==> src/rtl/cp0_regfile.sv <==
// Coprocessor-0 register file: Count/Compare timer, Status, Cause, EPC, mfc0 reads.
// Writes land one cycle after the strobe edge; no handshake, strobes accepted every cycle.
module cp0_regfile #(
  parameter int CLK_DIV = 0
) (
  input  logic        clk,
  input  logic        rst,
  input  logic [4:0]  hwint,
  input  logic        writestatus,
  input  logic        writecause,
  input  logic        writeepc,
  input  logic        exl,
  input  logic        ie,
  input  logic        db,
  input  logic [4:0]  exccode,
  input  logic [1:0]  selepc,
  input  logic [31:0] epcin0,
  input  logic [31:0] epcin1,
  input  logic [31:0] epcin2,
  input  logic [31:0] epcin3,
  input  logic        mfc0,
  input  logic        mtc0,
  input  logic [4:0]  rd,
  input  logic [31:0] wdata,
  output logic [31:0] rdata,
  output logic        intr,
  output logic [7:0]  imip,
  output logic [31:0] epc,
  output logic [31:0] status,
  output logic [31:0] cause
);

  localparam logic [4:0]  RD_COUNT   = 5'd9;
  localparam logic [4:0]  RD_COMPARE = 5'd11;
  localparam logic [4:0]  RD_STATUS  = 5'd12;
  localparam logic [4:0]  RD_CAUSE   = 5'd13;
  localparam logic [4:0]  RD_EPC     = 5'd14;
  localparam logic [31:0] PRESC_MAX  = 32'((64'd1 << CLK_DIV) - 64'd1);

  logic [31:0] count_q, compare_q, epc_q, presc_q;
  logic [7:0]  im_q, ip_q;
  logic        exl_q, ie_q, bd_q;
  logic [4:0]  exc_q;

  logic        tick, timer_hit;
  logic        wr_count, wr_compare, wr_status, wr_cause, wr_epc;
  logic [31:0] count_inc, epc_sel;

  assign tick       = (presc_q == PRESC_MAX);
  assign count_inc  = count_q + 32'd1;
  assign wr_count   = mtc0 && (rd == RD_COUNT);
  assign wr_compare = mtc0 && (rd == RD_COMPARE);
  assign wr_status  = mtc0 && (rd == RD_STATUS);
  assign wr_cause   = mtc0 && (rd == RD_CAUSE);
  assign wr_epc     = mtc0 && (rd == RD_EPC);

  // Match is only taken on a real increment; an mtc0 to Count suppresses it.
  assign timer_hit  = tick && !wr_count && (count_inc == compare_q) && (compare_q != 32'd0);

  always_comb begin
    epc_sel = epcin0;
    case (selepc)
      2'd1:    epc_sel = epcin1;
      2'd2:    epc_sel = epcin2;
      2'd3:    epc_sel = epcin3;
      default: epc_sel = epcin0;
    endcase
  end

  always_ff @(posedge clk) begin
    if (rst) begin
      presc_q   <= '0;
      count_q   <= '0;
      compare_q <= '0;
      epc_q     <= '0;
      im_q      <= '0;
      ip_q      <= '0;
      exl_q     <= 1'b0;
      ie_q      <= 1'b0;
      bd_q      <= 1'b0;
      exc_q     <= '0;
    end else begin
      presc_q <= tick ? 32'd0 : presc_q + 32'd1;

      if (wr_count)  count_q <= wdata;
      else if (tick) count_q <= count_inc;

      if (wr_compare) compare_q <= wdata;

      if (wr_status) im_q <= wdata[15:8];
      // Interrupt entry clears IE, exception entry keeps it, eret sets it.
      if (writestatus) begin
        exl_q <= exl;
        ie_q  <= ie & (ie_q | ~exl);
      end else if (wr_status) begin
        exl_q <= wdata[1];
        ie_q  <= wdata[0];
      end

      if (writecause) begin
        bd_q  <= db;
        exc_q <= exccode;
      end

      ip_q[6:2] <= hwint;
      if (wr_cause)        ip_q[1:0] <= wdata[9:8];
      if (wr_compare)      ip_q[7]   <= 1'b0;
      else if (timer_hit)  ip_q[7]   <= 1'b1;

      if (writeepc)    epc_q <= epc_sel;
      else if (wr_epc) epc_q <= wdata;
    end
  end

  assign status = {16'd0, im_q, 6'd0, exl_q, ie_q};
  assign cause  = {bd_q, 15'd0, ip_q, 1'b0, exc_q, 2'd0};
  assign epc    = epc_q;
  assign intr   = ie_q & ~exl_q;
  assign imip   = im_q & ip_q;

  always_comb begin
    rdata = 32'd0;
    if (mfc0) begin
      case (rd)
        RD_COUNT:   rdata = count_q;
        RD_COMPARE: rdata = compare_q;
        RD_STATUS:  rdata = status;
        RD_CAUSE:   rdata = cause;
        RD_EPC:     rdata = epc_q;
        default:    rdata = 32'd0;
      endcase
    end
  end

endmodule

==> config.mk <==
export PLATFORM = ihp-sg13g2
export DESIGN_NAME = cp0_regfile
export DESIGN_NICKNAME = d
export VERILOG_FILES = /design/src/rtl/cp0_regfile.sv
export SDC_FILE = /design/constraint.sdc
export NUM_CORES = 1
export LEC_CHECK = 0
export BUFFER_PORTS_ARGS = -buffer_cell sg13g2_buf_2
export CORE_MARGIN = 20
export CORE_UTILIZATION = 59
export CTS_CLUSTER_SIZE = 6
export DETAILED_ROUTE_END_ITERATION = 7
export PLACE_DENSITY_LB_ADDON = 0.12
export SYNTH_ARGS = -nofsm -noshare
export SYNTH_HDL_FRONTEND = slang
export SYNTH_SLANG_ARGS = --single-unit
==> constraint.sdc <==
create_clock -name clk -period 5.46 [get_ports clk]
set_input_delay 0.819 -clock clk [delete_from_list [all_inputs] [get_ports clk]]
set_output_delay 0.819 -clock clk [all_outputs]
set_load 0.02 [all_outputs]
==> results.cfg, run 1 <==
[status]
status = finished, violations left
violations = fanout limit

[synth]
synth_commonest_cells = nor2_1, a21oi_1, dfrbpq_1
synth_comb_area_leader = simple AND/OR/NAND/NOR gates
netlist.area_leader.share = 0.3967
synth_mux_area_frac = 0.07269
synth-compound-area-share = 0.1189
ys.flop_type = dfrbpq_1
postSynthAreaPerCell_um2 = 14.46
synthesis.area_mm2 = 0.01877
ys_seq_elements = 152
yosys.area_share.simple = 0.2686
synth.most_common_cell = nor2_1
yosysWarnings = 1
synth_xor_xnor_area_share = 0.06341
ys_types = 37
yosysSeqAreaShare = 0.3967
synth_area_leaders = dfrbpq_1, a21oi_1, nor2_1
synth_top_cell_by_area = dfrbpq_1
synthCells = 1298

[global_routing]
grt_overflow = 0
grt_max_degree = 17
grt_pass1_vias = 10550
grt_first_pass_wirelength_um = 78980
antenna_found_initial = 0
grt_use_total = 0.1459

[die]
tap_cells = 0
start_util = 0.6062
core_mm2 = 0.03096
die_h_um = 218.4
ios = 324
die_x_um = 218.4
fp-row-count = 46
dieArea_mm2 = 0.04769

[pwr]
power_density_mw_per_mm2 = 130.0
vdd_drop_max_v = 0.002347
power_switching_mw = 0.5593
p_seq_frac = 0.508
power.internal_mw = 2.520
leakagePower_nw = 600.2
finalPower_mw = 3.080
p_clk_frac = 0.413
comb_power_share = 0.079
switching_share = 0.1816

[detailed_routing]
drt.antenna.violating_nets = 0
wirelength_um = 53630
via_per_inst = 6.127
routedWlPerCell_um = 30.47
drt_iter0_markers = 836
drc = 0
route.vias.total = 10780
drt-pass1-iter-count = 5

[cts]
postCtsHoldBufs = 0
clock_latency_ps = 370
root_buffer = buf_8
clk_pin_slew_ps = 20
clock_path_buffers = 3
cts_made_buffers = 49
cts-resized-gates = 0
postCtsSetupBuffers = 0
cts_tree = built
clkSinkCount = 152
htreeDepth = 5

[sta]
max_clock_freq_ghz = 0.2959
fin_crit_ps = 3380
fin_skew_ps = 10.72
setup_tns_ps = 0
rsz0062_at_grt = no
hold_viol = 0
drv_fanout = 1
min_period_over_period = 0.6190
tightest_slew_ps = 822.5
drv_slew = 0
final-setup-viol-count = 0
slew_headroom = 0.6720

[setup_path]
path_cells = buf_2, nand3b_1, nor3_1, buf_1, buf_1, buf_1, buf_1, a22oi_1, a21oi_1, buf_2
required_ps = 4640
cp_max_fo = 8
cp.arrival_ps = 2560
crit_type = in -> out
worstSetupEndpointType = output port
path_buf_inv = 6
crit_family = buffers and inverters
slowest_delay_ps = 300
start_kind = primary input
cp_slowest_cell = nor3_1
crit_path_frequent_cell = buf_1

[finish]
multi_input_area_mm2 = 0.009830
n_antenna_cell = 0
stdcell_count = 1760
area.sequential_mm2 = 0.007446
nFillCells = 1374
nets = 1941
areaGrowthSynthToFinish_pct = 26.18
drive_gt1_frac = 0.1926

[place]
dp_hpwl_um = 43740
numPlacedInstances = 1703
gp_congestion = 0.6373
placement.io_buffers = 283

[worst_hold_path]
hold_path.class = reg -> reg

[job]
maxCapViolCount = 0
==> worst min-delay path: cells and delay by family, from the launching register on <==
kind	cells	cell delay, ps
simple gates	1	40
compound gates	1	50
flops	1	180
==> cells by family after synthesis <==
logic type / Yosys count
AOI/OAI and AO/OA: 231
xor gates and xnor gates: 82
buffers and inverters: 199
DFF: 152
muxes: 40
other: 2
and+or+nand+nor: 592
==> routing by layer <==
metal	wire [um]	vias to the layer above	global-route usage
Metal2	26030	4940	0.3567
Metal4	3704	6	0.008859
Metal3	23890	546	0.2326
Metal1	-	5291	-
Metal5	9	-	0
==> registers in the layout, summed over array words and instances, names as in the netlist <==
register	flops
compare_q	32
count_q	32
epc	32
presc_q	32
im_q	8
ip_q	8
exc_q	5
bd_q	1
exl_q	1
ie_q	1
==> power groups by stage <==
stage	logic [mW]	clock network [mW]	registers [mW]
finish	0.244	1.27	1.56
global route	0.264	1.32	1.57
CTS	0.237	1.27	1.56
detailed placement	0.235	0	1.58
global placement	0.230	0	1.58
floorplan	0.139	0	1.57
==> worst paths after layout <==
| path | depth (start not counted) | slack (ps) | to | startpoint |
|---|---|---|---|---|
| worst min-delay path | 2 | 310 | presc_q[30] | presc_q[30] |
| worst max register to register | 8 | 3280 | presc_q[31] | presc_q[1] |
| worst min register to register | 2 | 310 | presc_q[30] | presc_q[30] |
| worst max-delay path | 10 | 2080 | rdata[20] | rd[2] |
==> cells in the final DEF (no fill, tap or decap) <==
cell,n
a21oi_1,157
nand3b_1,6
a221oi_1,8
xor2_1,29
a21o_1,2
mux2_1,8
nor4_1,27
nand2_1,147
xnor2_1,53
nand2b_1,19
and4_2,1
or3_1,3
and3_1,6
or2_1,7
tiehi,152
inv_1,35
nor2_1,177
nand3_1,33
a22oi_1,48
nand4_1,24
dfrbpq_1,152
and4_1,10
buf_2,283
mux4_1,32
nor2b_1,45
buf_8,33
buf_16,16
tielo,40
or4_1,1
and2_1,23
nor3_1,57
nor2_2,1
o21ai_1,16
nor4_2,2
nor3_2,2
buf_1,104
and3_2,1
==> layout make-up <==
cell class | instances | area share
clock buffer | 49 | 0.06350
multi-input combinational | 945 | 0.4150
inverter | 27 | 0.006205
clock inverter | 8 | 0.001838
timing repair buffer | 387 | 0.1403
tie | 192 | 0.05883
sequential | 152 | 0.3144
==> per-stage QoR <==
stage	setup WS (ps)	hold slack, ps	instance area [um2]	util
floorplan	2767	283.5	20150	-
global placement	2205	301.8	22140	0.7150
detailed placement	2147	312.4	22140	0.7150
CTS	2144	318.9	23690	0.7650
global route	1939	340.4	23690	0.7650
finish	2080	314.5	23690	0.7650
Power figures use the tool's default switching activity.
==> run 2, diff against run 1 <==
--- a/config.mk
+++ b/config.mk
@@ -7,7 +7,7 @@
 export LEC_CHECK = 0
 export BUFFER_PORTS_ARGS = -buffer_cell sg13g2_buf_2
 export CORE_MARGIN = 20
-export CORE_UTILIZATION = 59
+export CORE_UTILIZATION = 49
 export CTS_CLUSTER_SIZE = 6
 export DETAILED_ROUTE_END_ITERATION = 7
 export PLACE_DENSITY_LB_ADDON = 0.12
==> constraint.sdc (replaced) <==
create_clock -name clk -period 2.8 [get_ports clk]
set_input_delay 0.42 -clock clk [delete_from_list [all_inputs] [get_ports clk]]
set_output_delay 0.42 -clock clk [all_outputs]
set_load 0.02 [all_outputs]
==> run 2 against run 1 <==
Effect of this change: the flow still finishes with violations (fanout limit); via count fell by 3.0%; sequential power rose by 96%; critical path depth fell by 2; combinational power rose by 94%; worst hold slack got worse by 110 ps; worst setup slack got worse by 1500 ps; final area rose by 0.47%; total power rose by 95%; highest routed layer unchanged; sequential share of layout area fell by 0.15 points.
==> results.cfg, run 2 (same netlist as run 1, synthesis figures left out) <==
[setup_path]
crit_start = rd[2]
cp.arrival_ps = 1840
slowest_delay_ps = 510
required_ps = 2380
worstSetupEndpointType = output port
path_cells = buf_2, nand2_1, nor4_1, buf_1, a22oi_1, nand3_1, and2_1, buf_2
crit_path_frequent_cell = buf_2
crit_type = in -> out
crit_family = simple AND/OR/NAND/NOR gates
path_buf_inv = 3
cp_max_fo = 8
start_kind = primary input
rr_startpoint = count_q[1]
cp_slowest_cell = nor4_1

[cts]
clock_latency_ps = 370
cts-resized-gates = 0
postCtsSetupBuffers = 0
cts_tree = built
postCtsHoldBufs = 0
htreeDepth = 5
cts_made_buffers = 49
clkSinkCount = 152
root_buffer = buf_8
clock_path_buffers = 3
clk_pin_slew_ps = 20

[sta]
slew_headroom = 0.7305
rsz0062_at_grt = no
fin_skew_ps = 8.070
final-setup-viol-count = 0
fin_crit_ps = 2262
hold_slack_ps = 204.1
drv_slew = 0
drv_fanout = 1
max_clock_freq_ghz = 0.4422
tightest_slew_ps = 675.8
min_period_over_period = 0.8077
setup_tns_ps = 0
hold_viol = 0

[global_routing]
grt_use_total = 0.1251
grt_max_degree = 17
antenna_found_initial = 0
grt_first_pass_wirelength_um = 77710
grt_pass1_vias = 10420
grt_overflow = 0

[die]
ios = 324
die_h_um = 235.7
start_util = 0.4984
dieArea_mm2 = 0.05557
die_x_um = 235.7
tap_cells = 0
fp-row-count = 51
core_mm2 = 0.03766

[status]
violations = fanout limit
status = finished, violations left

[worst_hold_path]
hp-start = hwint[3]
hold_path.class = in -> reg

[detailed_routing]
route.vias.total = 10460
wirelength_um = 53730
drt-pass1-iter-count = 5
routedWlPerCell_um = 30.32
drt_iter0_markers = 707
drc = 0
via_per_inst = 5.904
drt.antenna.violating_nets = 0

[finish]
nFillCells = 2047
final_common_cell = buf_2
n_antenna_cell = 0
layout_common_cells = buf_2, nor2_1, a21oi_1
areaGrowthSynthToFinish_pct = 26.77
drive_gt1_frac = 0.1941
nets = 1953

[place]
placement.io_buffers = 283
gp_congestion = 0.6296
dp_hpwl_um = 44460

[pwr]
power_density_mw_per_mm2 = 252.0
vdd_drop_max_v = 0.01108
leakagePower_nw = 983.8

[job]
maxCapViolCount = 0
## run 2: layout make-up
class | instances | area (um2) | area share
clock buffer | 49 | 1504 | 0.06321
tie | 192 | 1393 | 0.05855
clock inverter | 8 | 43.55 | 0.001830
timing repair buffer | 399 | 3433 | 0.1443
inverter | 27 | 147.0 | 0.006176
multi-input combinational | 945 | 9830 | 0.4131
sequential | 152 | 7446 | 0.3129
## run 2: per-layer routing
layer | share of wire | wire, um | vias up | global-route usage
Metal2 | 0.50 | 26940 | 4768 | 0.3042
Metal5 | 0.0036 | 191 | - | 0.001317
Metal1 | - | - | 5310 | -
Metal4 | 0.051 | 2743 | 11 | 0.004512
Metal3 | 0.44 | 23850 | 373 | 0.2017
## run 2: worst paths after layout
check             cells past startpoint     endpoint  slack (ps)
setup / recovery                      8    rdata[12]         540
hold / removal                        2      ip_q[5]         200
setup reg to reg                      9      ip_q[7]         750
hold reg to reg                       2  presc_q[30]         310
## run 2: power breakdown
group | internal (mW) | total (mW) | switching, mW
Sequential | 3.00 | 3.05 | 0.0452
Clock | 1.70 | 2.47 | 0.772
Combinational | 0.211 | 0.473 | 0.262
Total | 4.92 | 6.00 | 1.08
## run 2: per-stage QoR
| stage | power, mW | instances | utilization | cell area [um2] | setup slack, ps |
|---|---|---|---|---|---|
| after floorplan | 3.335 | 1488 | - | 20150 | 904.9 |
| after global placement | 3.529 | 1715 | 0.5908 | 22250 | 560.4 |
| after detailed placement | 3.534 | 1715 | 0.5908 | 22250 | 563.2 |
| after CTS | 6.000 | 1772 | 0.6319 | 23800 | 557.1 |
| after global routing | 6.159 | 1772 | 0.6319 | 23800 | 412.8 |
| final | 5.996 | 1772 | 0.6319 | 23800 | 538.4 |
## run 2: worst register-to-register path: stages (launching register included)
cell      delay (ps)
dfrbpq_1         260
and3_2           220
buf_1            150
nand4_1          300
nor4_1           320
xor2_1           180
a21oi_1           80
mux2_1           130
or4_1            200
o21ai_1           80
==> run 3, diff against run 2 <==
--- a/config.mk
+++ b/config.mk
@@ -5,9 +5,10 @@
 export SDC_FILE = /design/constraint.sdc
 export NUM_CORES = 1
 export LEC_CHECK = 0
+export ABC_AREA = 1
 export BUFFER_PORTS_ARGS = -buffer_cell sg13g2_buf_2
 export CORE_MARGIN = 20
-export CORE_UTILIZATION = 49
+export CORE_UTILIZATION = 48
 export CTS_CLUSTER_SIZE = 6
 export DETAILED_ROUTE_END_ITERATION = 7
 export PLACE_DENSITY_LB_ADDON = 0.12
==> constraint.sdc (replaced) <==
create_clock -name clk -period 2 [get_ports clk]
set_input_delay 0.3 -clock clk [delete_from_list [all_inputs] [get_ports clk]]
set_output_delay 0.3 -clock clk [all_outputs]
set_load 0.02 [all_outputs]
==> run 3 against run 2 <==
Effect of this change: the run ends with fanout limit, setup timing unresolved; largest power group unchanged; global-route usage increased by 1.3 points; clock skew increased by 4.6 ps; critical endpoint is now presc_q[7]; critical path depth increased by 24.
==> results.cfg, run 3 <==
[status]
status = finished, violations left
violations = fanout limit, setup timing

[finish]
layout_common_cells = buf_1, buf_2, a21oi_1
nFillCells = 1757
areaGrowthSynthToFinish_pct = 43.36
multi_input_area_mm2 = 0.008308
n_antenna_cell = 0
fin_area_mm2 = 0.02471
area.sequential_mm2 = 0.007455
nets = 2216
drive_gt1_frac = 0.2259
final_common_cell = buf_1

[sta]
min_period_over_period = 1.403
rsz0062_at_grt = yes
fin_skew_ps = 12.70
tightest_slew_ps = 383.8
fin_crit_ps = 2805
slew_headroom = 0.8469
max_clock_freq_ghz = 0.3564
drv_fanout = 1
hold_viol = 0
final-setup-viol-count = 27
setup_tns_ps = -9976
drv_slew = 0
fin_ws_ps = -805.5

[pwr]
leakagePower_nw = 792.2
vdd_drop_max_v = 0.01439
finalPower_mw = 8.465
power_density_mw_per_mm2 = 342.6

[detailed_routing]
route.vias.total = 11670
drt.antenna.violating_nets = 0
wl_metal2_um = 27900
via_per_inst = 5.732
wirelength_um = 56960
wl_metal3_um = 25800
drt_iter0_markers = 722
routedWlPerCell_um = 27.97
metal4_length_um = 3224
drc = 0
drt-pass1-iter-count = 5

[synth]
synth_commonest_cells = a21oi_1, dfrbpq_1, a22oi_1
synth_top_cell_by_area = dfrbpq_1
synthesis.area_mm2 = 0.01723
yosysSeqAreaShare = 0.4322
synth.most_common_cell = a21oi_1
synth_area_leaders = dfrbpq_1, a21oi_1, a22oi_1
ys.flop_type = dfrbpq_1
postSynthAreaPerCell_um2 = 13.51
ys_seq_elements = 152
netlist.area_leader.share = 0.4322
yosysWarnings = 1
synthCells = 1276
ys_types = 33

[cts]
clock_latency_ps = 380
clkSinkCount = 152
cts_tree = built
htreeDepth = 5
clk_pin_slew_ps = 30
root_buffer = buf_8
clock_path_buffers = 3
cts_made_buffers = 49

[setup_path]
r2r_setup_slack_ps = -810
cp.arrival_ps = 3040
crit_type = reg -> reg
start_kind = register
slowest_delay_ps = 190
path_buf_inv = 25
worstSetupEndpointType = register
crit_path_frequent_cell = buf_1
cp_max_fo = 2
required_ps = 2230
crit_family = buffers and inverters
cp_slowest_cell = dfrbpq_2

[job]
maxCapViolCount = 0

[die]
fp-row-count = 49
dieArea_mm2 = 0.05267
die_h_um = 229.5
start_util = 0.4920
die_x_um = 229.5
core_mm2 = 0.03503
ios = 324
tap_cells = 0

[place]
placement.io_buffers = 283
gp_congestion = 0.6265
place_area_mm2 = 0.02249
dp_hpwl_um = 45830

[global_routing]
grt_overflow = 0
antenna_found_initial = 0
grt_pass1_vias = 11290
grt_use_total = 0.1384
grt_max_degree = 17
grt_first_pass_wirelength_um = 82300

[worst_hold_path]
hold_path.class = in -> reg
-- run 3: changes by cell type in the layout (fill, tap and decap cells not counted), sizes merged, moves of 17 or more --
cell / delta
a21oi: +48
a22oi: +88
and2: -17
buf: +243
inv: +96
mux4: -32
nand3: +25
nor2: -80
nor2b: -25
nor4: -19
o21ai: +62
xnor2: -35
xor2: -23
-- run 3: kinds of logic after synthesis --
family,Yosys count,synth area share
AOI/OAI and AO/OA,424,0.2387
xor gates and xnor gates,24,0.02022
buffers and inverters,252,0.09751
DFF,152,0.4322
other,2,0.0008424
and+or+nand+nor,422,0.2105
-- run 3: path summary, 6_finish.rpt --
| check | from | to | cells after the start |
|---|---|---|---|
| min reg2reg | compare_q[4] | compare_q[4] | 2 |
| max | presc_q[0] | presc_q[7] | 32 |
| min | hwint[0] | ip_q[2] | 2 |
| max reg2reg | presc_q[0] | presc_q[7] | 32 |
-- run 3: final cells by class --
class | instances | area share
tie cells | 192 | 0.05640
clock buffers | 50 | 0.06117
clock inverters | 8 | 0.001762
repair buffers | 641 | 0.2148
flip-flops and latches | 152 | 0.3017
multi-input cells | 870 | 0.3362
inverters | 123 | 0.02790
-- run 3: through the flow --
step | instances | setup slack, ps | hold slack, ps | utilization
floorplan | 1466 | -552.0 | 247.0 | -
global placement | 1925 | -471.3 | 316.5 | 0.6419
detailed placement | 1925 | -544.5 | 317.9 | 0.6419
CTS | 2021 | -529.3 | 54.74 | 0.6964
global route | 2036 | -937.2 | 46.95 | 0.7054
finish | 2036 | -805.5 | 81.43 | 0.7054
-- run 3: layer usage --
metal | up-vias | share of wire | GRT usage
Metal4 | 6 | 0.057 | 0.004193
Metal1 | 5818 | - | -
Metal3 | 486 | 0.45 | 0.2281
Metal2 | 5361 | 0.49 | 0.3323
Metal5 | - | 0.00046 | 0
-- run 3: timing repair --
item,CTS,global route
gates resized for setup,19,49
pin swaps,6,18
endpoints found under the setup margin,21,30
endpoints found under the hold margin,0,0
hold buffers,0,0
setup buffers,45,41
cloned,0,0
-- run 3: power by group --
group / total (mW) / internal, mW / switching (mW)
clock network: 3.50 / 2.39 / 1.12
registers: 4.27 / 4.22 / 0.0561
logic: 0.688 / 0.255 / 0.433
total: 8.47 / 6.86 / 1.61
